$ cat src/rtl/conv_window_scan_ctrl_pkg.sv
`default_nettype none
// ------------------------------------------------------------------
// conv_window_scan_ctrl_pkg : geometry, counter widths and scan states
// Revision: 1.0
// ------------------------------------------------------------------
package conv_window_scan_ctrl_pkg;

  // Width of a counter that holds 0..n-1; never collapses to zero bits.
  function automatic int width_of(input int n);
    return (n <= 1) ? 1 : $clog2(n);
  endfunction

  localparam int IMG_W = 32;
  localparam int IMG_H = 32;
  localparam int K     = 3;

  localparam int COLS  = IMG_W - K + 1;
  localparam int ROWS  = IMG_H - K + 1;

  localparam int CNT_W = width_of(K);
  localparam int COL_W = width_of(COLS);
  localparam int ROW_W = width_of(ROWS);

  typedef enum logic [1:0] {
    IDLE  = 2'd0,
    SCAN  = 2'd1,
    DRAIN = 2'd2
  } scan_state_t;

endpackage
`default_nettype wire

$ cat src/rtl/conv_window_scan_ctrl_if.sv
`default_nettype none
// ------------------------------------------------------------------
// conv_window_scan_ctrl_if : control, address and column-tag bundle
// Revision: 1.0
// ------------------------------------------------------------------
interface conv_window_scan_ctrl_if;
  import conv_window_scan_ctrl_pkg::*;

  logic             start;
  logic             abort;
  logic             sink_stall;
  logic [CNT_W-1:0] cnt;
  logic [COL_W-1:0] col;
  logic [ROW_W-1:0] row;
  logic             busy;
  logic             pix_valid;
  logic             pix_first;
  logic             pix_last;
  logic [ROW_W-1:0] win_row;
  logic [COL_W-1:0] win_col;
  logic             done;

  modport master (
    output start, abort, sink_stall,
    input  cnt, col, row, busy, pix_valid, pix_first, pix_last,
           win_row, win_col, done
  );

  modport slave (
    input  start, abort, sink_stall,
    output cnt, col, row, busy, pix_valid, pix_first, pix_last,
           win_row, win_col, done
  );
endinterface
`default_nettype wire

$ cat src/rtl/conv_window_scan_ctrl_window_counter.sv
`default_nettype none
// ------------------------------------------------------------------
// conv_window_scan_ctrl_window_counter : nested cnt/col/row stepper
// Revision: 1.0
// ------------------------------------------------------------------
module conv_window_scan_ctrl_window_counter
  import conv_window_scan_ctrl_pkg::*;
(
  input  logic             clk,
  input  logic             rst_n,
  input  logic             en,
  input  logic             clr,
  output logic [CNT_W-1:0] cnt,
  output logic [COL_W-1:0] col,
  output logic [ROW_W-1:0] row,
  output logic             last_tuple
);

  logic w_cnt_end;
  logic w_col_end;
  logic w_row_end;

  assign w_cnt_end  = (cnt == CNT_W'(K - 1));
  assign w_col_end  = (col == COL_W'(COLS - 1));
  assign w_row_end  = (row == ROW_W'(ROWS - 1));
  assign last_tuple = w_cnt_end && w_col_end && w_row_end;

  // The final step wraps every field, so a finished scan leaves 0,0,0 behind.
  always_ff @(posedge clk or negedge rst_n) begin
    if (!rst_n) begin
      cnt <= '0;
      col <= '0;
      row <= '0;
    end else if (clr) begin
      cnt <= '0;
      col <= '0;
      row <= '0;
    end else if (en) begin
      if (w_cnt_end) begin
        cnt <= '0;
        if (w_col_end) begin
          col <= '0;
          row <= w_row_end ? '0 : row + 1'b1;
        end else begin
          col <= col + 1'b1;
        end
      end else begin
        cnt <= cnt + 1'b1;
      end
    end
  end

endmodule
`default_nettype wire

$ cat src/rtl/conv_window_scan_ctrl.sv
`default_nettype none
// ------------------------------------------------------------------
// conv_window_scan_ctrl : 3x3 window scan sequencer for the image store
// Revision: 1.0
// ------------------------------------------------------------------
module conv_window_scan_ctrl
  import conv_window_scan_ctrl_pkg::*;
(
  input  logic                   clk,
  input  logic                   rst_n,
  conv_window_scan_ctrl_if.slave bus
);

  scan_state_t      r_state;
  logic             r_pix_valid;
  logic             r_pix_first;
  logic             r_pix_last;
  logic [ROW_W-1:0] r_win_row;
  logic [COL_W-1:0] r_win_col;
  logic             r_done;

  logic             w_adv;
  logic             w_last_tuple;
  logic [CNT_W-1:0] w_cnt;
  logic [COL_W-1:0] w_col;
  logic [ROW_W-1:0] w_row;

  assign w_adv = (r_state == SCAN) && !bus.sink_stall && !bus.abort;

  conv_window_scan_ctrl_window_counter u_window_counter (
    .clk        (clk),
    .rst_n      (rst_n),
    .en         (w_adv),
    .clr        (bus.abort),
    .cnt        (w_cnt),
    .col        (w_col),
    .row        (w_row),
    .last_tuple (w_last_tuple)
  );

  assign bus.cnt       = w_cnt;
  assign bus.col       = w_col;
  assign bus.row       = w_row;
  assign bus.busy      = (r_state != IDLE);
  assign bus.pix_valid = r_pix_valid;
  assign bus.pix_first = r_pix_first;
  assign bus.pix_last  = r_pix_last;
  assign bus.win_row   = r_win_row;
  assign bus.win_col   = r_win_col;
  assign bus.done      = r_done;

  // Tags are captured on the issuing edge so they line up with the store's
  // one-cycle address-to-data latency.
  always_ff @(posedge clk or negedge rst_n) begin
    if (!rst_n) begin
      r_state     <= IDLE;
      r_pix_valid <= 1'b0;
      r_pix_first <= 1'b0;
      r_pix_last  <= 1'b0;
      r_win_row   <= '0;
      r_win_col   <= '0;
      r_done      <= 1'b0;
    end else if (bus.abort) begin
      r_state     <= IDLE;
      r_pix_valid <= 1'b0;
      r_pix_first <= 1'b0;
      r_pix_last  <= 1'b0;
      r_done      <= 1'b0;
    end else begin
      r_pix_valid <= 1'b0;
      r_pix_first <= 1'b0;
      r_pix_last  <= 1'b0;
      r_done      <= 1'b0;
      unique case (r_state)
        IDLE: begin
          if (bus.start) r_state <= SCAN;
        end
        SCAN: begin
          if (w_adv) begin
            r_pix_valid <= 1'b1;
            r_pix_first <= (w_cnt == '0);
            r_pix_last  <= (w_cnt == CNT_W'(K - 1));
            r_win_row   <= w_row;
            r_win_col   <= w_col;
            if (w_last_tuple) r_state <= DRAIN;
          end
        end
        DRAIN: begin
          r_state <= IDLE;
          r_done  <= 1'b1;
        end
        default: r_state <= IDLE;
      endcase
    end
  end

endmodule
`default_nettype wire

$ cat src/flat_wrapper.sv
// flat-port wrapper written by rule: the top's interface ports become plain ports
module conv_window_scan_ctrl_flat import conv_window_scan_ctrl_pkg::*;
  (clk, rst_n, bus_start, bus_abort, bus_sink_stall, bus_cnt, bus_col, bus_row, bus_busy, bus_pix_valid, bus_pix_first, bus_pix_last, bus_win_row, bus_win_col, bus_done);
  conv_window_scan_ctrl_if bus_i ();
  input  logic clk;
  input  logic rst_n;
  input wire logic [$bits(bus_i.start)-1:0] bus_start;
  input wire logic [$bits(bus_i.abort)-1:0] bus_abort;
  input wire logic [$bits(bus_i.sink_stall)-1:0] bus_sink_stall;
  output wire logic [$bits(bus_i.cnt)-1:0] bus_cnt;
  output wire logic [$bits(bus_i.col)-1:0] bus_col;
  output wire logic [$bits(bus_i.row)-1:0] bus_row;
  output wire logic [$bits(bus_i.busy)-1:0] bus_busy;
  output wire logic [$bits(bus_i.pix_valid)-1:0] bus_pix_valid;
  output wire logic [$bits(bus_i.pix_first)-1:0] bus_pix_first;
  output wire logic [$bits(bus_i.pix_last)-1:0] bus_pix_last;
  output wire logic [$bits(bus_i.win_row)-1:0] bus_win_row;
  output wire logic [$bits(bus_i.win_col)-1:0] bus_win_col;
  output wire logic [$bits(bus_i.done)-1:0] bus_done;
  assign bus_i.start = bus_start;
  assign bus_i.abort = bus_abort;
  assign bus_i.sink_stall = bus_sink_stall;
  assign bus_cnt = bus_i.cnt;
  assign bus_col = bus_i.col;
  assign bus_row = bus_i.row;
  assign bus_busy = bus_i.busy;
  assign bus_pix_valid = bus_i.pix_valid;
  assign bus_pix_first = bus_i.pix_first;
  assign bus_pix_last = bus_i.pix_last;
  assign bus_win_row = bus_i.win_row;
  assign bus_win_col = bus_i.win_col;
  assign bus_done = bus_i.done;
  conv_window_scan_ctrl u_core (.clk(clk), .rst_n(rst_n), .bus(bus_i));
endmodule
$ cat config.mk
export PLATFORM = ihp-sg13g2
export DESIGN_NAME = conv_window_scan_ctrl_flat
export DESIGN_NICKNAME = d
export VERILOG_FILES = /design/src/rtl/conv_window_scan_ctrl_pkg.sv /design/src/rtl/conv_window_scan_ctrl_if.sv /design/src/rtl/conv_window_scan_ctrl_window_counter.sv /design/src/rtl/conv_window_scan_ctrl.sv /design/src/flat_wrapper.sv
export SDC_FILE = /design/constraint.sdc
export NUM_CORES = 1
export LEC_CHECK = 0
export ABC_CLOCK_PERIOD_IN_PS = 1650
export CAP_MARGIN = 0
export CORE_ASPECT_RATIO = 0.5
export CORE_MARGIN = 24
export CORE_UTILIZATION = 30
export CTS_CLUSTER_DIAMETER = 120
export DETAILED_ROUTE_END_ITERATION = 8
export DONT_BUFFER_PORTS = 1
export GPL_ROUTABILITY_DRIVEN = 0
export PLACE_DENSITY = 0.45
export SYNTH_ARGS = -nofsm -noshare
export SYNTH_HDL_FRONTEND = slang
export SYNTH_HIERARCHICAL = 1
export SYNTH_SLANG_ARGS = --single-unit
$ cat constraint.sdc
create_clock -name clk -period 1.65 [get_ports clk]
set_clock_uncertainty 0.1 [all_clocks]
set_input_delay 0.4125 -clock clk [delete_from_list [all_inputs] [get_ports clk]]
set_output_delay 0.4125 -clock clk [all_outputs]
set_load 0.02 [all_outputs]
After elaboration in Yosys (flattened, before gate mapping)
Cells that the tools add are included.
{ "word_totals": {"register_bits": 28, "inputBits": 5, "out_inout_bits": 27, "elab_cells": 66} }
{ "op_classes": {"add_sub_neg": 3, "eq_ne": 8, "mux": 28, "n_bitwise": 1, "n_reduce_logical": 16} }
{ "op_table": {"columns": ["operator", "n"], "rows": [
  ["$mux 5", 9],
  ["$mux 2", 7],
  ["$mux 1", 11],
  ["$add 5x1->5 const B", 2],
  ["$eq 5x5->1 const B", 2],
  ["$ne 3x3->1 const B", 3],
  ["$reduce_and 3->1", 3],
  ["$reduce_bool 2->1", 4],
  ["$eq 2x2->1 const B", 2],
  ["$logic_and 1x1->1", 4],
  ["$logic_not 2->1", 2],
  ["$pmux 2 s2", 1],
  ["$add 2x1->2 const B", 1],
  ["$eq 2x1->1 const B", 1],
  ["$logic_not 1->1", 2],
  ["$reduce_and 2->1", 1],
  ["$not 1->1", 1]
]} }

Logic depth before layout (Yosys ltp)
Gate-level depths: netlist of the first run.
{ "logic_depth": {"depth_word": 7, "ltp_mapped": 8, "mapped_depth_nobuf": 6} }

By module
The synthesis of the first run kept the hierarchy.
{ "by_module_without_submodules": {"columns": ["mod", "instances", "cells_per_inst", "area_each_um2"], "rows": [
  ["conv_window_scan_ctrl_window_counter", 1, 77, 1212.0],
  ["conv_window_scan_ctrl", 1, 40, 1123.1]
]} }

Worst setup path before layout of the first run
No wires, ideal clock.
{ "synth_path": {"path_kind": "input -> register", "from": "input bus_abort", "to": "register u_core.u_window_counter.row[4]", "setup_ps": 118, "arrival_ps": 1518, "slack_ps": -86, "stages": 7, "n_path_buf": 2, "path_cell_list": "nor4_2 -> buf_8 -> nand3b_1 -> buf_4 -> nor3_2 -> nand4_1 -> mux2_1"} }
{ "synth_via": {"elab_chain_len": 4, "elab_cells_between_ends": 7} }
{ "synth_rtl": {"columns": ["item", "line_no", "source"], "rows": [
  ["start, declared", "flat_wrapper.sv:8", "input wire logic [$bits(bus_i.abort)-1:0] bus_abort;"],
  ["$logic_not 1->1", "conv_window_scan_ctrl.sv:28", "assign w_adv = (r_state == SCAN) && !bus.sink_stall && !bus.abort;"],
  ["$logic_and 1x1->1", "conv_window_scan_ctrl.sv:28", null],
  ["net u_core.w_adv", "conv_window_scan_ctrl.sv:22", "logic w_adv;"],
  ["$reduce_bool 2->1 (no source line)", null, null],
  ["$reduce_and 3->1 (no source line)", null, null],
  ["end signal, assigned", "conv_window_scan_ctrl_window_counter.sv:43", "row <= w_row_end ? '0 : row + 1'b1;"],
  ["end, declared", "conv_window_scan_ctrl_window_counter.sv:15", "output logic [ROW_W-1:0] row,"]
]} }
The timed path passes the listed nets, and every way through them passes these cells.
A chain may end at the register's enable or synchronous reset.

Final worst setup path of the first run
{ "layout_path": {"from": "register u_core.r_state[0]", "to": "register u_core.u_window_counter.row[2]"} }
{ "layout_via": {"elab_chain_len": 5} }
{ "layout_rtl": {"columns": ["item", "line_no", "source"], "rows": [
  ["start, declared", "conv_window_scan_ctrl.sv:14", "scan_state_t r_state;"],
  ["start signal, assigned", "conv_window_scan_ctrl.sv:56", "r_state <= IDLE;"],
  ["start signal, assigned", "conv_window_scan_ctrl.sv:64", "r_state <= IDLE;"],
  ["start signal, assigned", "conv_window_scan_ctrl.sv:76", "if (bus.start) r_state <= SCAN;"],
  ["$eq 2x1->1", "conv_window_scan_ctrl.sv:28", null],
  ["$logic_and 1x1->1 (2 in series)", "conv_window_scan_ctrl.sv:28", null],
  ["$reduce_bool 2->1 (no source line)", null, null],
  ["$reduce_and 3->1 (no source line)", null, null]
]} }
Every way passes these cells.

==> results of run 1 <==
state kept, by name, indices dropped and copies added (netlist names):
name and cells:
u_core/u_window_counter/cnt 2, u_core/bus.pix_valid 1, u_core/r_state 2, u_core/bus.pix_last 1
u_core/bus.win_row 5, u_core/u_window_counter/col 5, u_core/bus.win_col 5, u_core/bus.done 1
u_core/bus.pix_first 1, u_core/u_window_counter/row 5
synth_stat cells, types with 2 or more instances:
| cell | count | area share, % |
|---|---|---|
| sg13g2_dfrbpq_1 | 28 | 59 |
| sg13g2_a21oi_1 | 10 | 3.9 |
| sg13g2_inv_1 | 10 | 2.3 |
| sg13g2_mux2_1 | 7 | 5.4 |
| sg13g2_nor2_1 | 7 | 2.2 |
| sg13g2_nand2_1 | 6 | 1.9 |
| sg13g2_o21ai_1 | 6 | 2.3 |
| sg13g2_mux2_2 | 4 | 3.4 |
| sg13g2_nand2b_1 | 4 | 1.6 |
| sg13g2_nand3_1 | 4 | 1.6 |
| sg13g2_nor3_1 | 4 | 1.6 |
| sg13g2_a21o_1 | 3 | 1.6 |
| sg13g2_and3_1 | 3 | 1.6 |
| sg13g2_nand3b_1 | 3 | 1.6 |
| sg13g2_nand4_1 | 3 | 1.4 |
| sg13g2_nor4_1 | 2 | 0.93 |
| sg13g2_or4_1 | 2 | 1.2 |
| sg13g2_xnor2_1 | 2 | 1.2 |
area by class of cell:
type	count	area (um^2)
sequential	28	1370
clock buffer	5	72.6
fill	459	4610
timing repair buffer	11	79.8
multi-input combinational	75	856
inverter	11	61.7
per-stage QoR:
| stage | area (um^2) | instances | setup TNS (ps) | power (mW) |
|---|---|---|---|---|
| global route | 2440 | 130 | 0 | 1.23 |
| floorplan | 2340 | 117 | -108 | 0.952 |
| detailed placement | 2370 | 125 | 0 | 0.953 |
| CTS | 2440 | 130 | 0 | 1.20 |
| global placement | 2370 | 125 | 0 | 0.953 |
| finish | 2440 | 130 | 0 | 1.19 |
layer usage:
metal | wire [um] | track usage, % | share of wire (%) | vias up
Metal1 | - | - | - | 458
Metal3 | 2160 | 5.84 | 49 | 4
Metal5 | 0 | 0 | 0 | -
Metal2 | 2230 | 7.36 | 51 | 390
Metal4 | 12 | 0 | 0.27 | 0
cells by family after synthesis:
group,after synthesis,synth area share [%]
and+or+nand+nor,43,18.7
muxes,11,8.86
DFF,28,58.7
buffers and inverters,14,4.58
xor gates and xnor gates,2,1.24
AOI/OAI and AO/OA,19,7.85
worst paths after layout:
path / cells past startpoint / to / from
min in group asynchronous: 0 / u_core/bus.win_row[3]$_DFFE_PN0P_ / rst_n
setup / recovery: 7 / u_core/u_window_counter/row[2]$_DFFE_PN0P_ / u_core/r_state[0]$_DFFE_PN0P_
setup reg to reg: 7 / u_core/u_window_counter/row[2]$_DFFE_PN0P_ / u_core/r_state[0]$_DFFE_PN0P_
max in group asynchronous: 0 / u_core/bus.win_col[3]$_DFFE_PN0P_ / rst_n
hold / removal: 1 / u_core/u_window_counter/row[1]$_DFFE_PN0P_ / bus_abort
hold reg to reg: 1 / u_core/r_state[0]$_DFFE_PN0P_ / u_core/r_state[1]$_DFFE_PN0P_
report_power, final:
group	total, mW	switching [mW]	internal (mW)
combinational	0.0154	0.00737	0.00799
sequential	0.924	0.00467	0.919
clock	0.250	0.138	0.112
worst max-delay path, delay by kind of cell, from the launching register on:
family | cells | cell delay (ps)
flops | 1 | 220
simple gates | 4 | 520
compound gates | 1 | 130
buf+inv | 2 | 210
==> reports/metrics.sh, run 1 <==
RUN_STATUS='finished clean'
NUMBER_OF_BUFFERS_CREATED_BY_CTS=5
DPL_WIRE_LENGTH_UM=3380
GR-USAGE-ALL-LAYERS_PCT=3.26
SETUP_VIOL=0
CRITICAL_PATH_CLASS='reg -> reg'
PLACEMENT_ROWS=15
NUMBER_OF_NETS_IN_THE_FINAL_LAYOUT=137
POSTCTSRESIZEDCELLS=0
AVGSYNTHCELLAREA_UM2=20.0
LAYOUT_WORST_PATH_CYCLE_SHARE_PCT=78.9
COUNT_OF_TRITONROUTE_ITERATIONS_IN_THE_FIRST_ROUTING_PASS=4
TAPS=0
SYNTH.LIB_CELLS_USED.DISTINCT=27
DETAILEDPLACE.WORSTSLACK_PS=142
MOSTFREQUENTLAYOUTCELL='sg13g2_dfrbpq_1'
WORST-R2R-SETUP-SLACK_PS=350
LARGEST_NET_DEGREE_AT_THE_START_OF_GLOBAL_ROUTING=29
TRITONCTS_CLOCK_TREE='done'
CRITICAL_PATH_ARRIVAL_PS=1280
POSTSYNTHCELLCOUNT=117
DETAILEDROUTE.FIRSTITERATIONVIOLATIONS=71
DESIGN.PORTCOUNT=32
POSTCTSSETUPBUFFERS=0
WL_UM=4400
CORE_REGION_AREA_UM2=7050
DIE-AREA_UM2=19100
KIND_OF_PATH_BEHIND_THE_TIGHTEST_HOLD_CHECK='in -> reg'
CLOCKBUFFERDEPTH=2
DIE_X_EXTENT_UM=173
PORT-BUFFER-COUNT=0
SYN_TO_FINAL_GROWTH_PCT=4.58
PATH_CELLS='inv_2 > nor4_2 > nand3b_1 > nor3_2 > buf_1 > a21o_1 > nand3_1'
GRT_ANTENNA_BEFORE_REPAIR=0
CLOCK_TREE.HTREE_LEVEL_COUNT=2
MAX_STAGE_DELAY_PS=220
GRT_PASS1_WL_UM=6800
NUMBER_OF_GLOBAL_ROUTE_VIAS_BEFORE_REPAIR=909
FINAL_LAYOUT_SIZE_SUFFIX_GT1_SHARE_PCT=10.8
ROUTE.VIAS.TOTAL=852
CTSHOLDBUFFERS=0
CPMAXSTAGEDELAYCELL='sg13g2_dfrbpq_1'
WORST_EP_REQUIRED_TIME_PS=1630
WORST_SETUP_PATH_END_KIND='flop'
POST_SYNTHESIS_SEQUENTIAL_AREA_RATIO_PCT=58.7
MOSTFREQUENTLAYOUTCELLS='sg13g2_dfrbpq_1 (28), sg13g2_buf_1 (11), sg13g2_inv_1 (10), sg13g2_a21oi_1 (10)'
GRT_SETUP_UNREPAIRED='false'
CLOCK-ROOT-BUFFER='sg13g2_buf_4'
FP.DIEH_UM=110
TIGHTEST_SLEW_PS=249
DRT-VIAS-PER-INSTANCE=6.55
VDD_DROP_MAX_V=0.00306
FINALCRITICALPERIOD_PS=1300
POWER_DENSITY_nW_PER_UM2=487
POSTSYNTHNETCOUNT=122
YS.FLOP_TYPE='sg13g2_dfrbpq_1'
OVERFLOW=0
POST_SYNTH_INSTANCE_AREA_UM2=2340
INITIAL_CORE_UTIL_PCT=33.1
CLKSINKCOUNT=28
UTILIZATION_PCT=34.6
FANOUT_VIOLATIONS=0
FINAL_HOLD_VIOL_COUNT=0
REMAINING_DRC_ERRORS=0
ROUTE.ANTENNA.REMAINING_NETS=0
LEAKAGE_nW=295
CLK-INSERTION-DELAY-LATE_PS=190
YS_SEQ_ELEMENTS=28
SYNTHESIS.YOSYS.WARNINGS=5
CLK_PIN_SLEW_WORST_PATHS_PS=50
STARTPOINT_TYPE='flop'
DRV_SLEW=0
MAXIMUM_FANOUT_ALONG_THE_WORST_PATH=5
AVERAGE_WIRE_PER_STANDARD_CELL_UM=33.9
TIMING.MAX_SLEW.REL_SLACK_PCT=90.1
N_ANTENNA_CELL=0
FMAX_MHz=769
HOLD_SLACK_PS=169
FIN_WS_PS=349
MAX_CAP_VIOL_COUNT=0
Note: power is estimated with default switching activity, not from simulation.
==> run 2: changes to the inputs <==
--- a/config.mk
+++ b/config.mk
@@ -5,7 +5,8 @@
 export SDC_FILE = /design/constraint.sdc
 export NUM_CORES = 1
 export LEC_CHECK = 0
-export ABC_CLOCK_PERIOD_IN_PS = 1650
+export ABC_AREA = 1
+export ABC_CLOCK_PERIOD_IN_PS = 1300
 export CAP_MARGIN = 0
 export CORE_ASPECT_RATIO = 0.5
 export CORE_MARGIN = 24
@@ -14,7 +15,7 @@
 export DETAILED_ROUTE_END_ITERATION = 8
 export DONT_BUFFER_PORTS = 1
 export GPL_ROUTABILITY_DRIVEN = 0
-export PLACE_DENSITY = 0.45
+export PLACE_DENSITY = 0.43
 export SYNTH_ARGS = -nofsm -noshare
 export SYNTH_HDL_FRONTEND = slang
 export SYNTH_HIERARCHICAL = 1
==> constraint.sdc (replaced) <==
create_clock -name clk -period 1.3 [get_ports clk]
set_clock_uncertainty 0.1 [all_clocks]
set_input_delay 0.325 -clock clk [delete_from_list [all_inputs] [get_ports clk]]
set_output_delay 0.325 -clock clk [all_outputs]
set_load 0.02 [all_outputs]
==> reports/metrics.sh, run 2 <==
RUN_STATUS='finished clean'
CPMOSTUSEDCELL='sg13g2_nor2_2'
N_ANTENNA_CELL=0
WORST_SETUP_PATH_END_KIND='flop'
CLOCKBUFFERDEPTH=2
TIMING.MAX_SLEW.REL_SLACK_PCT=90.9
FINALCRITICALPERIOD_PS=1200
DESIGN.PORTCOUNT=32
NUMBER_OF_GLOBAL_ROUTE_VIAS_BEFORE_REPAIR=1106
TAPS=0
POWER_DENSITY_nW_PER_UM2=626
YS.FLOP_TYPE='sg13g2_dfrbpq_1'
POST_SYNTHESIS_SEQUENTIAL_AREA_RATIO_PCT=55.9
PLACEMENT_ROWS=16
CLK-INSERTION-DELAY-LATE_PS=200
AVGSYNTHCELLAREA_UM2=15.6
PORT-BUFFER-COUNT=0
SETUP_VIOL=0
LARGEST_NET_DEGREE_AT_THE_START_OF_GLOBAL_ROUTING=29
STARTPOINT_TYPE='flop'
POST_SYNTH_INSTANCE_AREA_UM2=2450
SYNTH_TOP_CELL_AREA_SHARE_PCT=55.9
POST_DP_CELL_AREA_UM2=2580
NUMBER_OF_NETS_IN_THE_FINAL_LAYOUT=188
DIE_X_EXTENT_UM=176
GRT_ANTENNA_BEFORE_REPAIR=0
SYNTH.LIB_CELLS_USED.DISTINCT=21
GR-USAGE-ALL-LAYERS_PCT=3.63
INITIAL_CORE_UTIL_PCT=31.8
WL_METAL2_UM=2510
DRV_SLEW=0
CLOCK-ROOT-BUFFER='sg13g2_buf_4'
TRITONCTS_CLOCK_TREE='done'
CLOCK_TREE.HTREE_LEVEL_COUNT=2
YS_TOP_CELLS_BY_AREA='sg13g2_dfrbpq_1 (56%), sg13g2_nand2_1 (11%), sg13g2_nand4_1 (4.9%), sg13g2_inv_1 (4.4%), sg13g2_nor3_1 (3.3%)'
NETLIST_TOP_CELLS_COUNT='sg13g2_nand2_1 (38), sg13g2_dfrbpq_1 (28), sg13g2_inv_1 (20)'
CORE_REGION_AREA_UM2=7720
CPMAXSTAGEDELAYCELL='sg13g2_dfrbpq_1'
GRT_PASS1_WL_UM=7740
NUMBER_OF_BUFFERS_CREATED_BY_CTS=5
SYN_TO_FINAL_GROWTH_PCT=8.50
CRITICAL_PATH_ARRIVAL_PS=1180
OVERFLOW=0
POSTCTSSETUPBUFFERS=0
VDD_DROP_MAX_V=0.00572
POSTSYNTHCELLCOUNT=157
WL_UM=5070
REMAINING_DRC_ERRORS=0
FINAL_DESIGN_AREA_NO_FILL_UM2=2660
KIND_OF_PATH_BEHIND_THE_TIGHTEST_HOLD_CHECK='in -> reg'
MAX_STAGE_DELAY_PS=220
LAYOUT_WORST_PATH_CYCLE_SHARE_PCT=92.6
WORST_EP_REQUIRED_TIME_PS=1270
POSTCTSRESIZEDCELLS=0
YOSYSMOSTFREQUENTCELL='sg13g2_nand2_1'
ROUTE.METAL4.WL_UM=18
FINAL_HOLD_VIOL_COUNT=0
YS_SEQ_ELEMENTS=28
N_FILL_CELL=522
CLKSINKCOUNT=28
TIGHTEST_SLEW_PS=229
ROUTE.VIAS.TOTAL=1076
DRT-VIAS-PER-INSTANCE=5.94
DPL_WIRE_LENGTH_UM=3970
CTSHOLDBUFFERS=0
ROUTE.ANTENNA.REMAINING_NETS=0
MAX_CAP_VIOL_COUNT=0
CLK_PIN_SLEW_WORST_PATHS_PS=50
METAL3ROUTEDLENGTH_UM=2540
MOSTFREQUENTLAYOUTCELLS='sg13g2_nand2_1 (38), sg13g2_dfrbpq_1 (28), sg13g2_buf_1 (23), sg13g2_inv_1 (19), sg13g2_nand4_1 (11)'
FANOUT_VIOLATIONS=0
FP.DIEH_UM=112
DETAILEDROUTE.FIRSTITERATIONVIOLATIONS=51
LEAKAGE_nW=322
AVERAGE_WIRE_PER_STANDARD_CELL_UM=28.0
MIN_DELAY_PATH_DEPTH=1
MOSTFREQUENTLAYOUTCELL='sg13g2_nand2_1'
PATH_CELLS='nor2_2 > nand3_1 > inv_4 > nand2_2 > nor2_2 > nor2_2 > inv_4 > nand2_2 > o21ai_1'
SYNTHESIS.YOSYS.WARNINGS=5
TIMING.REG2REG.WORST_PATH_DEPTH=9
FINAL_LAYOUT_SIZE_SUFFIX_GT1_SHARE_PCT=10.5
COUNT_OF_TRITONROUTE_ITERATIONS_IN_THE_FIRST_ROUTING_PASS=4
SYNTH.LARGEST_AREA_CELL='sg13g2_dfrbpq_1'
DIE-AREA_UM2=19700
CRITICAL_PATH_CLASS='reg -> reg'
FMAX_MHz=831
MAXIMUM_FANOUT_ALONG_THE_WORST_PATH=8
TOTAL_POWER_mW=1.67
POSTSYNTHNETCOUNT=162
-- run 2: changes by cell type after synthesis, sizes merged, moves of 3 or more --
cell,change
a21oi,-7
and3,-3
inv,+10
mux2,-11
nand2,+37
nand3,+4
nand3b,-3
nand4,+8
nor2,+9
nor3,+4
or4,-3
-- run 2: worst max-delay path, delay by kind of cell, from the launching register on --
| kind | cells | cell delay, ps |
|---|---|---|
| and+or+nand+nor | 6 | 550 |
| DFF | 1 | 220 |
| buffers and inverters | 2 | 90 |
| AOI/OAI and AO/OA | 1 | 110 |
-- run 2: per-layer routing --
metal   track usage, %  share of wire [%]  vias up
Metal3            6.74                 50       10
Metal4               0               0.36        0
Metal2            7.91                 50      486
Metal5               0                  0        -
Metal1               -                  -      580
-- run 2: final cells by class --
class / count / area (um^2) / area share [%]
sequential: 28 / 1370 / 51.5
multi-input combinational: 104 / 927 / 34.8
timing repair buffer: 23 / 167 / 6.27
inverter: 21 / 125 / 4.70
clock buffer: 5 / 72.6 / 2.72
-- run 2: kinds of logic (layout without fill, tap and decap cells) --
family / after synthesis / count (layout) / share of synthesized area [%]
xor gates and xnor gates: 4 / 4 / 2.37
buffers and inverters: 25 / 49 / 6.36
DFF: 28 / 28 / 55.9
AOI/OAI and AO/OA: 8 / 8 / 3.10
and+or+nand+nor: 92 / 92 / 32.3
-- run 2: final timing paths --
check | startpoint | endpoint | slack, ps
hold / removal | bus_abort | u_core/bus.done$_DFF_PN0_ | 90
hold reg to reg | u_core/u_window_counter/col[0]$_DFFE_PN0P_ | u_core/u_window_counter/col[0]$_DFFE_PN0P_ | 240
setup reg to reg | u_core/r_state[1]$_DFFE_PN0P_ | u_core/u_window_counter/row[2]$_DFFE_PN0P_ | 100
setup / recovery | u_core/r_state[1]$_DFFE_PN0P_ | u_core/u_window_counter/row[2]$_DFFE_PN0P_ | 100
max in group asynchronous | rst_n | u_core/u_window_counter/col[3]$_DFFE_PN0P_ | 950
min in group asynchronous | rst_n | u_core/bus.win_col[2]$_DFFE_PN0P_ | 130
-- run 2: through the flow --
| step | utilization (%) | cells | hold WS [ps] | setup TNS [ps] | setup slack [ps] |
|---|---|---|---|---|---|
| after CTS | 34.4 | 180 | 86.2 | 0 | 88.2 |
| final | 34.5 | 181 | 85.7 | 0 | 96.2 |
| after floorplan | - | 157 | 194 | -2.89 | -2.89 |
| after global routing | 34.5 | 181 | 78.0 | -8.93 | -8.93 |
| after detailed placement | 33.5 | 175 | 223 | 0 | 15.7 |
| after global placement | 33.5 | 175 | 216 | 0 | 11.1 |
-- run 2: power by group --
part	total (mW)	internal (mW)	switching, mW
Combinational	0.0907	0.0264	0.0643
Clock	0.334	0.143	0.191
Sequential	1.24	1.21	0.0301
Total	1.67	1.38	0.285
==> run 3: changes to the inputs <==
--- a/config.mk
+++ b/config.mk
@@ -15,7 +15,7 @@
 export DETAILED_ROUTE_END_ITERATION = 8
 export DONT_BUFFER_PORTS = 1
 export GPL_ROUTABILITY_DRIVEN = 0
-export PLACE_DENSITY = 0.43
+export PLACE_DENSITY = 0.5
 export SYNTH_ARGS = -nofsm -noshare
 export SYNTH_HDL_FRONTEND = slang
 export SYNTH_HIERARCHICAL = 1
==> reports/metrics.sh, run 3 (same netlist as run 2, synthesis figures left out) <==
CLK_PIN_SLEW_WORST_PATHS_PS=50
CLOCKBUFFERDEPTH=2
MOSTFREQUENTLAYOUTCELL='sg13g2_nand2_1'
DPL_WIRE_LENGTH_UM=3800
DIE-AREA_UM2=19700
CLOCK_TREE.HTREE_LEVEL_COUNT=2
MULTI_INPUT_AREA_UM2=927
METAL3ROUTEDLENGTH_UM=2190
P_CLK_SHARE_PCT=19.1
CLK-INSERTION-DELAY-LATE_PS=190
MAX_STAGE_DELAY_PS=200
GRT_ANTENNA_BEFORE_REPAIR=0
SEQ_POWER_SHARE_PCT=75.5
WORST_R2R_STARTPOINT='u_core/r_state[1]$_DFFE_PN0P_'
WORST_SETUP_PATH_END_KIND='flop'
CLKSINKCOUNT=28
TIGHTEST_SLEW_PS=215
INITIAL_CORE_UTIL_PCT=31.8
FINAL_LAYOUT_SIZE_SUFFIX_GT1_SHARE_PCT=11.2
FINAL_HOLD_VIOL_COUNT=0
FANOUT_VIOLATIONS=0
CRIT_START='u_core/r_state[1]$_DFFE_PN0P_'
DESIGN.PORTCOUNT=32
CP_NUM_BUF_INV=2
WL_METAL2_UM=2480
SETUP_VIOL=0
LARGEST_NET_DEGREE_AT_THE_START_OF_GLOBAL_ROUTING=29
WORST_EP_REQUIRED_TIME_PS=1280
ROUTE.VIAS.TOTAL=1070
CRITICAL_PATH_CLASS='reg -> reg'
SWSHARE_PCT=16.1
CELLINTERNALPOWER_mW=1.38
FINAL-SEQ-AREA_UM2=1370
NUMBER_OF_BUFFERS_CREATED_BY_CTS=5
CRITICAL_PATH_ARRIVAL_PS=1190
MAXIMUM_FANOUT_ALONG_THE_WORST_PATH=8
DETAILEDPLACE.WORSTSLACK_PS=-17.6
LAYOUT_WORST_PATH_CYCLE_SHARE_PCT=92.6
ROUTE.METAL4.WL_UM=107
WL_UM=4790
DRV_SLEW=0
KIND_OF_PATH_BEHIND_THE_TIGHTEST_HOLD_CHECK='in -> reg'
GRT_SETUP_UNREPAIRED='false'
TAPS=0
FMAX_MHz=831
HOLD_SLACK_PS=90.6
REMAINING_DRC_ERRORS=0
NUMBER_OF_GLOBAL_ROUTE_VIAS_BEFORE_REPAIR=1095
NET_SWITCHING_uW=264
LEAKAGE_nW=324
PATH_CELLS='nor2_2 > nand3_1 > inv_4 > nand2_2 > nor2_2 > nor2_2 > inv_4 > nand2_2 > a21o_1'
POWER_DENSITY_nW_PER_UM2=621
GRT_PASS1_WL_UM=7370
FP.DIEH_UM=112
GR-USAGE-ALL-LAYERS_PCT=3.37
AVERAGE_WIRE_PER_STANDARD_CELL_UM=26.7
MAX_CAP_VIOL_COUNT=0
DETAILEDROUTE.FIRSTITERATIONVIOLATIONS=74
RUN_STATUS='finished clean'
VDD_DROP_MAX_V=0.00737
SYN_TO_FINAL_GROWTH_PCT=7.98
TIMING.HOLD.WORST.START='bus_abort'
CPMOSTUSEDCELL='sg13g2_nor2_2'
COUNT_OF_TRITONROUTE_ITERATIONS_IN_THE_FIRST_ROUTING_PASS=4
POWER_FRAC_COMB_PCT=5.3
PLACEMENT_ROWS=16
CLOCK-ROOT-BUFFER='sg13g2_buf_4'
FINALCRITICALPERIOD_PS=1200
DRT-VIAS-PER-INSTANCE=5.98
TRITONCTS_CLOCK_TREE='done'
OVERFLOW=0
TIMING.MAX_SLEW.REL_SLACK_PCT=91.4
N_FILL_CELL=511
DIE_X_EXTENT_UM=176
CORE_REGION_AREA_UM2=7720
UTILIZATION_PCT=34.3
FIN_WS_PS=95.9
N_ANTENNA_CELL=0
ROUTE.ANTENNA.REMAINING_NETS=0
NUMBER_OF_NETS_IN_THE_FINAL_LAYOUT=186
STARTPOINT_TYPE='flop'
CTSHOLDBUFFERS=0
MOSTFREQUENTLAYOUTCELLS='sg13g2_nand2_1 (38), sg13g2_dfrbpq_1 (27), sg13g2_buf_1 (21), sg13g2_inv_1 (19), sg13g2_nand4_1 (11)'
PORT-BUFFER-COUNT=0
CRITICAL_PATH.TOP_DELAY_FAMILY='simple AND/OR/NAND/NOR gates'
CPMAXSTAGEDELAYCELL='sg13g2_dfrbpq_2'
-- run 3: cell types whose count changed in the layout (fill, tap and decap cells not counted) --
cell             before  now
sg13g2_buf_1         23   21
sg13g2_dfrbpq_1      28   27
sg13g2_dfrbpq_2       0    1
-- run 3: worst register-to-register path, stage delays in order, from the launching register on --
cell and delay [ps]:
sg13g2_dfrbpq_2 200, sg13g2_nor2_2 70, sg13g2_nand3_1 160, sg13g2_inv_4 60
sg13g2_nand2_2 60, sg13g2_nor2_2 80, sg13g2_nor2_2 80, sg13g2_inv_4 40
sg13g2_nand2_2 110, sg13g2_a21o_1 130
-- run 3: per-stage QoR --
step                TNS [ps]  power [mW]  area [um^2]  std cells
detailed placement     -17.6        1.35         2560        172
global route               0        1.71         2650        179
floorplan              -2.89        1.32         2460        157
global placement           0        1.35         2560        172
CTS                        0        1.67         2630        177
finish                     0        1.65         2650        179
-- run 3: power groups by stage --
| stage | logic, mW | clock network [mW] | registers (mW) |
|---|---|---|---|
| 2_1_floorplan | 0.0524 | 0 | 1.26 |
| 3_3_place_gp | 0.0871 | 0 | 1.26 |
| 3_5_place_dp | 0.0882 | 0 | 1.26 |
| 4_1_cts | 0.0889 | 0.335 | 1.24 |
| 5_1_grt | 0.101 | 0.366 | 1.24 |
| 6_report | 0.0880 | 0.315 | 1.24 |
-- run 3: what timing repair did --
| action | CTS | global route |
|---|---|---|
| gates resized for setup | 0 | 1 |
| endpoints found under the hold margin | 0 | 0 |
| endpoints found under the setup margin | 0 | 9 |
| setup buffers | 0 | 2 |
-- run 3: final timing paths --
| kind | to | slack, ps | depth (start not counted) |
|---|---|---|---|
| max in group asynchronous | u_core/bus.win_row[4]$_DFFE_PN0P_ | 950 | 0 |
| max reg2reg | u_core/u_window_counter/row[0]$_DFFE_PN0P_ | 100 | 9 |
| min reg2reg | u_core/bus.pix_valid$_DFF_PN0_ | 240 | 2 |
| max | u_core/u_window_counter/row[0]$_DFFE_PN0P_ | 100 | 9 |
| min in group asynchronous | u_core/u_window_counter/row[1]$_DFFE_PN0P_ | 130 | 0 |
| min | u_core/bus.done$_DFF_PN0_ | 90 | 1 |
-- run 3: cell type report --
| class | count | share of cell area (%) |
|---|---|---|
| Sequential cell | 28 | 51.8 |
| Multi-Input combinational cell | 104 | 35.0 |
| Timing Repair Buffer | 21 | 5.75 |
| Inverter | 21 | 4.72 |
| Clock buffer | 5 | 2.74 |
-- run 3: per-layer routing --
layer	track usage (%)	up-vias	share of wire [%]
Metal4	0	0	2.2
Metal5	0	-	0
Metal3	5.65	25	46
Metal2	8.14	472	52
Metal1	-	573	-
